<file path="src/rtl/qpi_wb_slave_bridge_if.sv">
// Bus bundle between a pipelined Wishbone master and the QPI memory-controller
// front end; the bridge uses the slave view, the bus owner the master view.
interface qpi_wb_slave_bridge_if #(
  parameter int AW = 24,
  parameter int DW = 32
) ();

  logic            i_wb_cyc;
  logic            i_wb_stb;
  logic            i_wb_we;
  logic [AW-1:0]   i_wb_addr;
  logic [DW/8-1:0] i_wb_sel;
  logic [DW-1:0]   i_wb_data;
  logic            o_wb_ack;
  logic            o_wb_stall;
  logic [DW-1:0]   o_wb_data;

  logic            qpi_do_read;
  logic            qpi_do_write;
  logic [AW-1:0]   qpi_addr;
  logic [DW-1:0]   qpi_wdata;
  logic [DW-1:0]   qpi_rdata;
  logic            qpi_next_word;
  logic            qpi_is_idle;

  modport slave (
    input  i_wb_cyc, i_wb_stb, i_wb_we, i_wb_addr, i_wb_sel, i_wb_data,
    output o_wb_ack, o_wb_stall, o_wb_data,
    output qpi_do_read, qpi_do_write, qpi_addr, qpi_wdata,
    input  qpi_rdata, qpi_next_word, qpi_is_idle
  );

  modport master (
    output i_wb_cyc, i_wb_stb, i_wb_we, i_wb_addr, i_wb_sel, i_wb_data,
    input  o_wb_ack, o_wb_stall, o_wb_data,
    input  qpi_do_read, qpi_do_write, qpi_addr, qpi_wdata,
    output qpi_rdata, qpi_next_word, qpi_is_idle
  );

endinterface

</file>
<file path="src/rtl/qpi_wb_slave_bridge.sv">
// Wishbone pipelined slave feeding a QPI memory controller: one pending slot,
// one in-flight word, and burst continuation for contiguous same-direction words.
module qpi_wb_slave_bridge #(
  parameter int AW       = 24,
  parameter int DW       = 32,
  parameter int ADDR_INC = 2
) (
  input logic                  clk,
  input logic                  rst,
  qpi_wb_slave_bridge_if.slave bus
);

  typedef enum logic [1:0] {
    IDLE   = 2'd0,
    ACTIVE = 2'd1,
    DRAIN  = 2'd2
  } state_t;

  state_t        state_r;
  state_t        state_nxt_s;

  logic          pend_valid_r;
  logic          pend_we_r;
  logic [AW-1:0] pend_addr_r;
  logic [DW-1:0] pend_data_r;

  logic          cur_we_r;
  logic [AW-1:0] cur_addr_r;
  logic [DW-1:0] cur_data_r;

  logic          ack_r;
  logic [DW-1:0] rdata_r;
  logic          do_read_r;
  logic          do_write_r;

  logic          accept_s;
  logic          launch_s;
  logic          cont_s;
  logic          word_done_s;
  logic          burst_match_s;
  logic          we_nxt_s;
  logic [AW-1:0] next_addr_s;

  // Requests land only in an empty slot, so loading and draining the slot never coincide.
  assign accept_s      = bus.i_wb_cyc & bus.i_wb_stb & ~pend_valid_r;
  assign next_addr_s   = cur_addr_r + AW'(ADDR_INC);
  assign burst_match_s = pend_valid_r & (pend_we_r == cur_we_r) &
                         (pend_addr_r == next_addr_s) & bus.i_wb_cyc;
  assign we_nxt_s      = (launch_s | cont_s) ? pend_we_r : cur_we_r;

  // Next-state and transfer strobes.
  always_comb begin
    state_nxt_s = state_r;
    launch_s    = 1'b0;
    cont_s      = 1'b0;
    word_done_s = 1'b0;
    case (state_r)
      IDLE: begin
        if (pend_valid_r && bus.qpi_is_idle && bus.i_wb_cyc) begin
          launch_s    = 1'b1;
          state_nxt_s = ACTIVE;
        end else begin
          state_nxt_s = IDLE;
        end
      end
      ACTIVE: begin
        if (bus.qpi_next_word) begin
          word_done_s = 1'b1;
          if (burst_match_s) begin
            cont_s      = 1'b1;
            state_nxt_s = ACTIVE;
          end else begin
            state_nxt_s = DRAIN;
          end
        end else begin
          state_nxt_s = ACTIVE;
        end
      end
      DRAIN: begin
        // do_* is already low during the first DRAIN cycle, so IDLE is never
        // reached before the controller has seen the strobe fall.
        if (bus.qpi_is_idle) begin
          state_nxt_s = IDLE;
        end else begin
          state_nxt_s = DRAIN;
        end
      end
      default: begin
        state_nxt_s = IDLE;
      end
    endcase
  end

  // State register.
  always_ff @(posedge clk or negedge rst) begin
    if (!rst) begin
      state_r <= IDLE;
    end else begin
      state_r <= state_nxt_s;
    end
  end

  // Pending slot: filled on accept, emptied on launch/continuation or when the cycle ends.
  always_ff @(posedge clk or negedge rst) begin
    if (!rst) begin
      pend_valid_r <= 1'b0;
      pend_we_r    <= 1'b0;
      pend_addr_r  <= {AW{1'b0}};
      pend_data_r  <= {DW{1'b0}};
    end else if (accept_s) begin
      pend_valid_r <= 1'b1;
      pend_we_r    <= bus.i_wb_we;
      pend_addr_r  <= bus.i_wb_addr;
      pend_data_r  <= bus.i_wb_data;
    end else if (launch_s || cont_s || !bus.i_wb_cyc) begin
      pend_valid_r <= 1'b0;
    end
  end

  // Current-transfer register drives the controller address and write data.
  always_ff @(posedge clk or negedge rst) begin
    if (!rst) begin
      cur_we_r   <= 1'b0;
      cur_addr_r <= {AW{1'b0}};
      cur_data_r <= {DW{1'b0}};
    end else if (launch_s || cont_s) begin
      cur_we_r   <= pend_we_r;
      cur_addr_r <= pend_addr_r;
      cur_data_r <= pend_data_r;
    end
  end

  // Controller strobes follow the state entered at this edge and its direction.
  always_ff @(posedge clk or negedge rst) begin
    if (!rst) begin
      do_read_r  <= 1'b0;
      do_write_r <= 1'b0;
    end else begin
      do_read_r  <= (state_nxt_s == ACTIVE) & ~we_nxt_s;
      do_write_r <= (state_nxt_s == ACTIVE) &  we_nxt_s;
    end
  end

  // Wishbone response: ack only if the master still owns the cycle.
  always_ff @(posedge clk or negedge rst) begin
    if (!rst) begin
      ack_r   <= 1'b0;
      rdata_r <= {DW{1'b0}};
    end else begin
      ack_r <= word_done_s & bus.i_wb_cyc;
      if (word_done_s && !cur_we_r) begin
        rdata_r <= bus.qpi_rdata;
      end
    end
  end

  assign bus.o_wb_ack     = ack_r;
  assign bus.o_wb_stall   = pend_valid_r;
  assign bus.o_wb_data    = rdata_r;
  assign bus.qpi_do_read  = do_read_r;
  assign bus.qpi_do_write = do_write_r;
  assign bus.qpi_addr     = cur_addr_r;
  assign bus.qpi_wdata    = cur_data_r;

endmodule

</file>
<file path="src/flat_wrapper.sv">
// flat-port wrapper written by rule: the top's interface ports become plain ports
module qpi_wb_slave_bridge_flat 
#(
  parameter int AW       = 24,
  parameter int DW       = 32,
  parameter int ADDR_INC = 2
)
  (clk, rst, bus_i_wb_cyc, bus_i_wb_stb, bus_i_wb_we, bus_i_wb_addr, bus_i_wb_sel, bus_i_wb_data, bus_o_wb_ack, bus_o_wb_stall, bus_o_wb_data, bus_qpi_do_read, bus_qpi_do_write, bus_qpi_addr, bus_qpi_wdata, bus_qpi_rdata, bus_qpi_next_word, bus_qpi_is_idle);
  qpi_wb_slave_bridge_if #(.AW(AW), .DW(DW)) bus_i ();
  input logic clk;
  input logic rst;
  input wire logic [$bits(bus_i.i_wb_cyc)-1:0] bus_i_wb_cyc;
  input wire logic [$bits(bus_i.i_wb_stb)-1:0] bus_i_wb_stb;
  input wire logic [$bits(bus_i.i_wb_we)-1:0] bus_i_wb_we;
  input wire logic [$bits(bus_i.i_wb_addr)-1:0] bus_i_wb_addr;
  input wire logic [$bits(bus_i.i_wb_sel)-1:0] bus_i_wb_sel;
  input wire logic [$bits(bus_i.i_wb_data)-1:0] bus_i_wb_data;
  output wire logic [$bits(bus_i.o_wb_ack)-1:0] bus_o_wb_ack;
  output wire logic [$bits(bus_i.o_wb_stall)-1:0] bus_o_wb_stall;
  output wire logic [$bits(bus_i.o_wb_data)-1:0] bus_o_wb_data;
  output wire logic [$bits(bus_i.qpi_do_read)-1:0] bus_qpi_do_read;
  output wire logic [$bits(bus_i.qpi_do_write)-1:0] bus_qpi_do_write;
  output wire logic [$bits(bus_i.qpi_addr)-1:0] bus_qpi_addr;
  output wire logic [$bits(bus_i.qpi_wdata)-1:0] bus_qpi_wdata;
  input wire logic [$bits(bus_i.qpi_rdata)-1:0] bus_qpi_rdata;
  input wire logic [$bits(bus_i.qpi_next_word)-1:0] bus_qpi_next_word;
  input wire logic [$bits(bus_i.qpi_is_idle)-1:0] bus_qpi_is_idle;
  assign bus_i.i_wb_cyc = bus_i_wb_cyc;
  assign bus_i.i_wb_stb = bus_i_wb_stb;
  assign bus_i.i_wb_we = bus_i_wb_we;
  assign bus_i.i_wb_addr = bus_i_wb_addr;
  assign bus_i.i_wb_sel = bus_i_wb_sel;
  assign bus_i.i_wb_data = bus_i_wb_data;
  assign bus_o_wb_ack = bus_i.o_wb_ack;
  assign bus_o_wb_stall = bus_i.o_wb_stall;
  assign bus_o_wb_data = bus_i.o_wb_data;
  assign bus_qpi_do_read = bus_i.qpi_do_read;
  assign bus_qpi_do_write = bus_i.qpi_do_write;
  assign bus_qpi_addr = bus_i.qpi_addr;
  assign bus_qpi_wdata = bus_i.qpi_wdata;
  assign bus_i.qpi_rdata = bus_qpi_rdata;
  assign bus_i.qpi_next_word = bus_qpi_next_word;
  assign bus_i.qpi_is_idle = bus_qpi_is_idle;
  qpi_wb_slave_bridge #(.AW(AW), .DW(DW), .ADDR_INC(ADDR_INC)) u_core (.clk(clk), .rst(rst), .bus(bus_i));
endmodule
</file>
<file path="config.mk">
export PLATFORM = ihp-sg13g2
export DESIGN_NAME = qpi_wb_slave_bridge_flat
export DESIGN_NICKNAME = d
export VERILOG_FILES = /design/src/rtl/qpi_wb_slave_bridge_if.sv /design/src/rtl/qpi_wb_slave_bridge.sv /design/src/flat_wrapper.sv
export SDC_FILE = /design/constraint.sdc
export NUM_CORES = 1
export LEC_CHECK = 0
export BUFFER_PORTS_ARGS = -buffer_cell sg13g2_buf_2
export CAP_MARGIN = 40
export CORE_AREA = 25 25 187 190
export CTS_BUF_LIST = sg13g2_buf_8 sg13g2_buf_16
export CTS_CLUSTER_SIZE = 8
export DETAILED_ROUTE_END_ITERATION = 16
export DIE_AREA = 0 0 212 215
export PLACE_DENSITY = 0.88
export SYNTH_ARGS = -nofsm -noshare
export SYNTH_HDL_FRONTEND = slang
export SYNTH_SLANG_ARGS = --single-unit
</file>
<file path="constraint.sdc">
create_clock -name clk -period 2 [get_ports clk]
set_clock_uncertainty 0.2 [all_clocks]
set_input_delay 0.1 -clock clk [delete_from_list [all_inputs] [get_ports clk]]
set_output_delay 0.1 -clock clk [all_outputs]
set_load 0.01 [all_outputs]
</file>
==> results of run 1 <==
==> worst max-delay path: stages, from the launching register on <==
cell and delay (ns):
dfrbpq_1 0.18, nand4_1 0.17, buf_4 0.14, nor4_2 0.11, buf_2 0.12, nand4_1 0.15, a221oi_1 0.21, and2_1 0.14
and4_1 0.17, a21o_2 0.17, buf_8 0.11, mux2_1 0.17
==> registers in the layout, indices dropped and copies added (netlist names) <==
register                 flops
u_core.bus.o_wb_ack          1
u_core.bus.o_wb_data        32
u_core.bus.o_wb_stall        1
u_core.bus.qpi_addr         24
u_core.bus.qpi_do_read       1
u_core.bus.qpi_do_write      1
u_core.bus.qpi_wdata        32
u_core.cur_we_r              1
u_core.pend_addr_r          24
u_core.pend_data_r          32
u_core.pend_we_r             1
u_core.state_r               2
==> through the flow <==
stage | setup slack (ns) | power (mW) | cells
after floorplan | 0.0004109 | 7.629 | 488
after global placement | -0.05505 | 8.695 | 738
after detailed placement | -0.1352 | 8.840 | 738
after CTS | -0.08312 | 12.43 | 900
after global routing | -0.2909 | 12.93 | 902
final | -0.1565 | 12.46 | 902
==> worst paths after layout <==
kind,slack (ns),startpoint,endpoint
setup / recovery,-0.16,u_core.bus.qpi_addr[7],u_core.bus.qpi_addr[5]
hold / removal,0.08,u_core.state_r[1],u_core.state_r[0]
setup reg to reg,-0.16,u_core.bus.qpi_addr[7],u_core.bus.qpi_addr[5]
hold reg to reg,0.08,u_core.state_r[1],u_core.state_r[0]
max in group asynchronous,0.75,rst,u_core.bus.o_wb_data[1]
min in group asynchronous,0.16,rst,u_core.pend_addr_r[19]
==> logic make-up (layout without fill, tap and decap cells) <==
group	Yosys count	after routing	synth area share, %
flops	152	152	59.86
simple gates	92	92	7.672
mux	152	152	22.21
xor+xnor	24	24	2.800
compound gates	29	29	2.552
buf+inv	39	453	4.901
==> layer usage <==
metal   global-route usage [%]  up-vias  share of wire [%]  wire length (um)
Metal4                  0.3909        0                4.0              1190
Metal1                       -     2700                  -                 -
Metal2                   23.76     2577                 57             17080
Metal5                       0        -                  0                 0
Metal3                   11.93      183                 39             11810
==> cell type report <==
| class | count | area [um2] | share of cell area, % |
|---|---|---|---|
| clock buffers | 49 | 1504 | 8.494 |
| clock inverters | 9 | 48.99 | 0.2766 |
| inverters | 10 | 54.43 | 0.3074 |
| multi-input cells | 297 | 4384 | 24.75 |
| flip-flops and latches | 152 | 7455 | 42.10 |
| repair buffers | 385 | 4262 | 24.07 |
==> placed cells by master (no fill, tap or decap), types with 2 or more instances in the layout <==
| cell | instances |
|---|---|
| inv_1 | 19 |
| nor3_1 | 7 |
| nand3b_1 | 4 |
| nand4_1 | 12 |
| and3_1 | 5 |
| mux2_1 | 149 |
| nand3_1 | 12 |
| nor2_1 | 5 |
| nor4_2 | 4 |
| a21oi_2 | 2 |
| buf_16 | 18 |
| and2_2 | 2 |
| dlygate4sd3_1 | 95 |
| dfrbpq_2 | 5 |
| or2_1 | 5 |
| a22oi_1 | 3 |
| a21o_1 | 3 |
| nand2b_1 | 7 |
| xor2_1 | 9 |
| a221oi_1 | 4 |
| mux2_2 | 3 |
| buf_2 | 195 |
| nand2_1 | 10 |
| buf_8 | 42 |
| a21oi_1 | 10 |
| and4_1 | 2 |
| xnor2_1 | 15 |
| dfrbpq_1 | 147 |
| nor4_1 | 3 |
| buf_4 | 4 |
| o21ai_1 | 6 |
| or3_1 | 2 |
| and2_1 | 4 |
| buf_1 | 80 |
| nor2b_1 | 6 |
==> power by group <==
| part | switching, mW | internal, mW | total, mW |
|---|---|---|---|
| Clock | 1.07 | 2.38 | 3.45 |
| Sequential | 0.482 | 5.64 | 6.12 |
| Combinational | 1.32 | 1.56 | 2.88 |
| Total | 2.87 | 9.59 | 12.5 |
==> what timing repair did <==
item,in CTS,in global routing
pin swaps,6,2
gates cloned,0,0
gates resized for setup,5,2
setup buffers,9,2
endpoints found under the setup margin,60,62
hold buffers,95,0
hold endpoints to repair,99,0
==> results by group, run 1 <==
Worst setup path
  • CP Class: flip-flop to flip-flop
  • Worst setup SP type: flip-flop
  • Critical path arrival: about 2.2 ns
  • Critical path required time: 2.04 ns
  • Reg2Reg Depth: 11
  • Crit end category: flip-flop
  • Crit Path Max Fanout: 8

Clock network
  • H-Tree Depth: 5
  • CTS tree: done
  • Clock Tree Root: buf_8
  • CTS Sinks: roughly 150
  • Clock transition at path regs: 0.02 ns
  • CTS Buffer Depth: 3
  • Worst-Skew Late Latency: between 0.3 and 0.4 ns
  • CTS Buf Count: between 40 and 50

STA
  • Finish-stage setup viols: 62
  • Worst setup margin: -0.1565 ns
  • Setup TNS: -8.276 ns
  • Slew @ Worst Pin: around 0.35 ns
  • Fin crit period: ~2.2 ns
  • Final hold vios: 0
  • Rel. slew slack: a little under nine tenths
  • Final slew viol count: 0
  • Fmax: 463.7 MHz
  • Hold slack: ~0.08 ns
  • RSZ-0062 raised after global routing: true
  • Final period util: 107.8%
  • Max-fanout violation count: 1

Worst hold path
  • Hold-critical path depth: 1
  • Worst hold path class: flip-flop to flip-flop

Floorplan
  • Die span in x: roughly 210 um
  • Row cnt: 43
  • Die Ht: around 220 um
  • N_taps: 0
  • Core Region: about 26000 um2
  • I/O pins: 191
  • Die area: approximately 46000 um2
  • Initial core utilization: a little under half

Synth
  • Mapped Area: between 10000 and 15000 um2
  • Largest area contributor in the netlist: dfrbpq_1
  • Ys flop type: dfrbpq_1
  • Synth unique cells: 36
  • Mean post-synth cell area: 25.49 um2
  • Synth Instances: ~490
  • Register area share after synthesis: between 50% and 60%
  • Post-synth top area share: between 50% and 60%
  • Warning count from the yosys run: 1
  • Ranking of synthesized cells by instance count: dfrbpq_1, mux2_1, xnor2_1, buf_1
  • Largest cells by area after synthesis: dfrbpq_1, mux2_1, buf_16, xnor2_1, buf_8
  • Mapped Nets: between 500 and 600
  • Most common cell in the synthesized netlist: dfrbpq_1
  • #FFs+latches synth: between 150 and 200

Drt
  • DRC Markers: 0
  • Remaining antenna violation count: 0
  • Routed wire length: about 30000 um
  • Drt first pass iters: 4
  • Routed vias: roughly 5500
  • Drt via density: 6.053
  • DR WL/cell: roughly 33 um
  • Initial DRC count: approximately 440

Place
  • HPWL after DPL: around 21000 um
  • RD Place Congestion: about 0.58
  • Cell area after placement: roughly 14000 um2
  • Port bufs: 186

Global route
  • Tot GR Track Use: under 10%
  • Vias in the first global route: 5660
  • Overflow after GRT: 0
  • First-pass GRT wire length: ~44000 um
  • Antenna violations before repair: 0
  • Largest net degree at the start of global routing: 17

Pwr
  • Worst vdd ir: between 0.006 and 0.007 V
  • Pwr/cell area: roughly 700 nW/um2
  • Leak Pwr: 729.2 nW

Cells and area
  • Share of cells above drive strength 1: around 31%
  • Total Nets Final: between 900 and 1000
  • Synth-to-Final Area Change: 42.36%
  • Fill count: between 1000 and 1500
  • Ant. Diodes: 0
  • Fin area: 17710 um2
  • Final core occ: about two thirds

Run status
  • Violated checks: max-fanout violations, negative setup slack
  • Status: finished, violations left

Flow run
  • Max Cap Viol: 0
No activity file was read; power rests on OpenSTA's default activity.
==> inputs of run 2 (changes only) <==
MAX_ROUTING_LAYER = Metal4   (was unset)
==> results by group, run 2 (synthesis gave the netlist of run 1 again) <==
Cells and area
  • Share of cells above drive strength 1: between 30% and 40%
  • Final core occ: about two thirds
  • Final cell count without fillers: 902
  • Fill count: slightly above 1000
  • Most common cell after layout, fill and taps aside: buf_2
  • Fin area: approximately 18000 um2
  • Commonest non-fill, non-tap cells in the layout: buf_2, mux2_1, dfrbpq_1
  • Total Nets Final: a little under 1000
  • Synth-to-Final Area Change: 42.42%
  • Ant. Diodes: 0

Global route
  • First-pass GRT wire length: approximately 44000 um
  • Largest net degree at the start of global routing: 17
  • Overflow after GRT: 0
  • Antenna violations before repair: 0
  • Tot GR Track Use: 12.01%
  • Vias in the first global route: about 5700

Floorplan
  • Die span in x: 212 um
  • N_taps: 0
  • Die Ht: roughly 220 um
  • Die area: ~46000 um2
  • Core Region: roughly 26000 um2
  • Row cnt: 43
  • Initial core utilization: a little under half
  • I/O pins: around 190

STA
  • RSZ-0062 raised after global routing: true
  • Final period util: 109.3%
  • Final slew viol count: 0
  • Max-fanout violation count: 1
  • Finish-stage setup viols: 62
  • Final hold vios: 0
  • Fin crit period: about 2.2 ns
  • Worst setup margin: -0.1854 ns
  • Slew @ Worst Pin: roughly 0.34 ns
  • Fmax: 457.6 MHz
  • Rel. slew slack: 86.28%

Worst setup path
  • Worst setup SP type: flip-flop
  • Critical path required time: just over 2 ns
  • WP buf/inv: 4
  • R2r setup slk: -0.19 ns
  • Crit path max-delay family: simple AND/OR/NAND/NOR gates
  • CP max stage delay: roughly 0.23 ns
  • Crit end category: flip-flop
  • Reg2Reg Depth: 12
  • Slowest CP cell: a221oi_1
  • Crit Path Max Fanout: 8
  • Critical path arrival: between 2 and 2.5 ns
  • RR Startpoint: u_core.bus.qpi_addr[7]
  • CP Cell Sequence: nand4_1 > buf_4 > nor4_2 > buf_2 > nand4_1 > a221oi_1 > and2_1 > and4_1 > a21oi_2 > buf_8 > buf_2 > mux2_1
  • RR Endpoint: u_core.bus.qpi_wdata[27]
  • CP Class: flip-flop to flip-flop

Worst hold path
  • Hold EP: u_core.state_r[0]
  • Hold-critical path depth: 1
  • Hold Startpoint: u_core.state_r[1]
  • Worst hold path class: flip-flop to flip-flop

Drt
  • Routed vias: 5468
  • DR WL/cell: approximately 33 um
  • Routed wire length: 30080 um
  • Remaining antenna violation count: 0
  • Drt first pass iters: 4
  • Initial DRC count: 416
  • DRC Markers: 0
  • Drt via density: 6.062

Clock network
  • Worst-Skew Late Latency: roughly 0.37 ns
  • H-Tree Depth: 5
  • Clock transition at path regs: around 0.020 ns
  • CTS Buffer Depth: 3
  • CTS Buf Count: roughly 50
  • CTS Sinks: ~150
  • CTS tree: done
  • Clock Tree Root: buf_8

Pwr
  • Worst vdd ir: between 0.006 and 0.007 V
  • Pwr/cell area: 703.2 nW/um2
  • Tot Pwr: between 10 and 15 mW
  • Leak Pwr: 728.6 nW

Run status
  • Violated checks: max-fanout violations, negative setup slack
  • Status: finished, violations left

Place
  • HPWL after DPL: 21260 um
  • Cell area after placement: about 14000 um2
  • Cell Count Post-Placement: approximately 740
  • RD Place Congestion: around 0.73
  • Port bufs: between 150 and 200

Flow run
  • Max Cap Viol: 0
run 2: worst max path at each step:
stage,from,end,cells after the start
after floorplan,u_core.bus.qpi_addr[2],u_core.bus.qpi_addr[12],11
after global placement,u_core.bus.qpi_addr[7],u_core.bus.qpi_wdata[10],11
after detailed placement,u_core.bus.qpi_addr[6],u_core.bus.qpi_addr[5],10
after CTS,u_core.bus.qpi_addr[7],u_core.cur_we_r,11
after global routing,u_core.bus.qpi_addr[7],u_core.cur_we_r,12
final,u_core.bus.qpi_addr[7],u_core.bus.qpi_wdata[27],12
run 2: layout make-up:
cell class / instances / area (um2) / area share (%)
Sequential cell: 152 / 7455 / 42.08
Multi-Input combinational cell: 297 / 4384 / 24.74
Timing Repair Buffer: 385 / 4269 / 24.10
Clock buffer: 49 / 1504 / 8.490
Inverter: 10 / 54.43 / 0.3073
Clock inverter: 9 / 48.99 / 0.2765
run 2: timing repair:
item | 4_1_cts | 5_1_grt
resized for setup | 5 | 2
pin swaps | 6 | 2
hold buffers | 95 | 0
setup buffers | 9 | 2
setup endpoints to repair | 60 | 62
hold endpoints to repair | 99 | 0
run 2: power by group:
group | internal, mW | switching (mW)
sequential | 5.64 | 0.483
combinational | 1.57 | 1.32
clock | 2.38 | 1.07
run 2: metrics by stage:
step / hold slack, ns / setup WS, ns / TNS [ns]
detailed placement: 0.07301 / -0.1352 / -6.312
finish: 0.08026 / -0.1854 / -9.987
global placement: 0.05978 / -0.05505 / -2.306
CTS: 0.06082 / -0.08312 / -3.957
floorplan: -0.009534 / 0.0004109 / 0
global route: 0.04432 / -0.2927 / -16.64
run 2: per-layer routing:
layer | vias to the layer above | GRT usage [%] | part of all wire [%] | wire [um]
Metal5 | - | - | 0 | 0
Metal4 | 0 | 0.3909 | 4.1 | 1226
Metal3 | 184 | 12.00 | 39 | 11780
Metal2 | 2583 | 23.62 | 57 | 17070
Metal1 | 2701 | - | - | -
==> inputs of run 3 (changes only) <==
--- a/config.mk
+++ b/config.mk
@@ -6,11 +6,12 @@
 export NUM_CORES = 1
 export LEC_CHECK = 0
+export ABC_AREA = 1
 export BUFFER_PORTS_ARGS = -buffer_cell sg13g2_buf_2
 export CAP_MARGIN = 40
-export CORE_AREA = 25 25 187 190
+export CORE_AREA = 25 25 188 191
 export CTS_BUF_LIST = sg13g2_buf_8 sg13g2_buf_16
 export CTS_CLUSTER_SIZE = 8
 export DETAILED_ROUTE_END_ITERATION = 16
-export DIE_AREA = 0 0 212 215
+export DIE_AREA = 0 0 213 216
 export MAX_ROUTING_LAYER = Metal4
 export PLACE_DENSITY = 0.88
==> constraint.sdc (replaced) <==
create_clock -name clk -period 2 [get_ports clk]
set_clock_uncertainty 0.2 [all_clocks]
set_input_delay 0 -clock clk [delete_from_list [all_inputs] [get_ports clk]]
set_output_delay 0 -clock clk [all_outputs]
set_load 0.01 [all_outputs]
==> results by group, run 3 <==
Place
  • RD Place Congestion: 0.6953
  • Port bufs: around 190
  • Cell Count Post-Placement: 950
  • HPWL after DPL: between 20000 and 25000 um
  • Worst slack, placed: -0.9218 ns

Synth
  • Ys flop type: dfrbpq_1
  • Synth unique cells: 24
  • Post-synth top area share: around three fifths
  • Mapped Nets: between 700 and 800
  • Largest cells by area after synthesis: dfrbpq_1, mux2_1, nand2_1, o21ai_1, inv_1
  • Ranking of synthesized cells by instance count: dfrbpq_1, nand2_1, mux2_1, inv_1, o21ai_1
  • Largest area contributor in the netlist: dfrbpq_1
  • Most common cell in the synthesized netlist: dfrbpq_1
  • Warning count from the yosys run: 1
  • Mean post-synth cell area: between 15 and 20 um2
  • Mapped Area: about 12000 um2
  • Register area share after synthesis: 59.63%
  • Synth Instances: 633
  • #FFs+latches synth: between 150 and 200

Global route
  • Antenna violations before repair: 0
  • Overflow after GRT: 0
  • First-pass GRT wire length: 52440 um
  • Largest net degree at the start of global routing: 17
  • Vias in the first global route: ~6800
  • Tot GR Track Use: ~14%

Cells and area
  • Area occupied by multi-input gates: approximately 4300 um2
  • Reg area: between 7000 and 8000 um2
  • Fill count: 911
  • Share of cells above drive strength 1: 29.27%
  • Final core occ: roughly four fifths
  • Final cell count without fillers: roughly 1200
  • Commonest non-fill, non-tap cells in the layout: buf_2, dlygate4sd3_1, dfrbpq_1
  • Most common cell after layout, fill and taps aside: buf_2
  • Total Nets Final: about 1300
  • Synth-to-Final Area Change: 65.71%
  • Ant. Diodes: 0

Run status
  • Violated checks: max-fanout violations, negative setup slack
  • Status: finished, violations left

Worst setup path
  • Critical path required time: around 2.0 ns
  • Crit Path Max Fanout: 5
  • Crit end category: flip-flop
  • Critical path arrival: around 2.9 ns
  • Crit path max-delay family: simple AND/OR/NAND/NOR gates
  • Worst path most repeated cell: nand2_2
  • Slowest CP cell: dfrbpq_2
  • CP Class: flip-flop to flip-flop
  • WP buf/inv: 6
  • Worst setup SP type: flip-flop
  • CP max stage delay: approximately 0.18 ns

Pwr
  • Pwr/cell area: 603.8 nW/um2
  • Worst vdd ir: between 0.007 and 0.008 V
  • Leak Pwr: between 600 and 700 nW

Floorplan
  • Initial core utilization: 47.35%
  • Die Ht: around 220 um
  • N_taps: 0
  • I/O pins: 191
  • Core Region: ~26000 um2
  • Die area: around 46000 um2
  • Die span in x: 213 um
  • Row cnt: 43

Clock network
  • CTS Sinks: approximately 150
  • Clock Tree Root: buf_8
  • CTS Buffer Depth: 3
  • CTS tree: done
  • H-Tree Depth: 5
  • Clock transition at path regs: 0.03 ns
  • CTS Buf Count: between 40 and 50
  • Worst-Skew Late Latency: 0.37 ns

Worst hold path
  • Worst hold path class: primary input to flip-flop

Drt
  • DR WL/cell: between 20 and 30 um
  • Drt via density: about 5.6
  • Initial DRC count: 434
  • Drt first pass iters: 5
  • Remaining antenna violation count: 0
  • DRC Markers: 0
  • Routed wire length: about 36000 um
  • Routed vias: 6879

STA
  • Max-fanout violation count: 1
  • Fin crit period: 2.892 ns
  • Worst setup margin: -0.8923 ns
  • Rel. slew slack: just under 90%
  • Setup TNS: -50.55 ns
  • Final hold vios: 0
  • Final slew viol count: 0
  • Final period util: 144.6%
  • Finish-stage setup viols: 62
  • Slew @ Worst Pin: around 0.32 ns
  • RSZ-0062 raised after global routing: true
  • Fmax: between 300 and 400 MHz

Flow run
  • Max Cap Viol: 0
## run 3: layout make-up
cell class,count,share of cell area [%]
multi-input combinational,385,20.90
clock inverter,9,0.2368
sequential,152,36.02
inverter,69,1.841
clock buffer,49,7.269
timing repair buffer,559,33.73
## run 3: metal layers
layer	GRT usage, %	up-vias	wire length, um
Metal3	13.63	281	13560
Metal1	-	3367	-
Metal4	0.7382	0	2109
Metal2	27.32	3231	20580
Metal5	-	-	0
## run 3: through the flow
step | hold slack (ns) | total power, mW | area [um2]
3_5_place_dp | -0.02731 | 8.494 | 14940
6_report | 0.008864 | 12.49 | 20690
3_3_place_gp | -0.02845 | 8.383 | 14940
2_1_floorplan | -0.1191 | 7.125 | 12490
4_1_cts | 0.0003857 | 12.31 | 20390
5_1_grt | 0.001553 | 12.98 | 20690
## run 3: kinds of logic (layout without fill, tap and decap cells)
logic type | after synthesis | count (layout) | synth area share (%)
compound gates | 70 | 70 | 5.086
flops | 152 | 152 | 59.63
simple gates | 220 | 220 | 14.47
mux | 81 | 81 | 11.77
buf+inv | 96 | 686 | 7.411
xor+xnor | 14 | 14 | 1.627
## run 3: final timing paths
| kind | depth (start not counted) | from | slack, ns | to |
|---|---|---|---|---|
| max in group asynchronous | 5 | rst | 0.87 | u_core.pend_addr_r[3] |
| min in group asynchronous | 3 | rst | 0.19 | u_core.bus.o_wb_data[25] |
| min | 3 | bus_i_wb_addr[1] | 0.009 | u_core.pend_addr_r[1] |
| max | 25 | u_core.bus.qpi_addr[1] | -0.89 | u_core.bus.qpi_wdata[18] |
| min reg2reg | 2 | u_core.pend_data_r[31] | 0.09 | u_core.bus.qpi_wdata[31] |
| max reg2reg | 25 | u_core.bus.qpi_addr[1] | -0.89 | u_core.bus.qpi_wdata[18] |
## run 3: tightest hold or removal path, cell delays in order
cell and delay (ns):
dlygate4sd3_1 0.35, buf_2 0.07, mux2_1 0.09
## run 3: repair_timing
item,4_1_cts,5_1_grt
endpoints found under the hold margin,135,4
endpoints found under the setup margin,62,62
hold buffers,182,4
gates resized for setup,91,25
setup buffers,34,6
pin swaps,15,14
## run 3: where the power goes
part | internal, mW | total, mW | switching, mW
combinational | 1.59 | 3.01 | 1.42
sequential | 5.54 | 6.02 | 0.483
clock | 2.38 | 3.46 | 1.08
total | 9.51 | 12.5 | 2.98
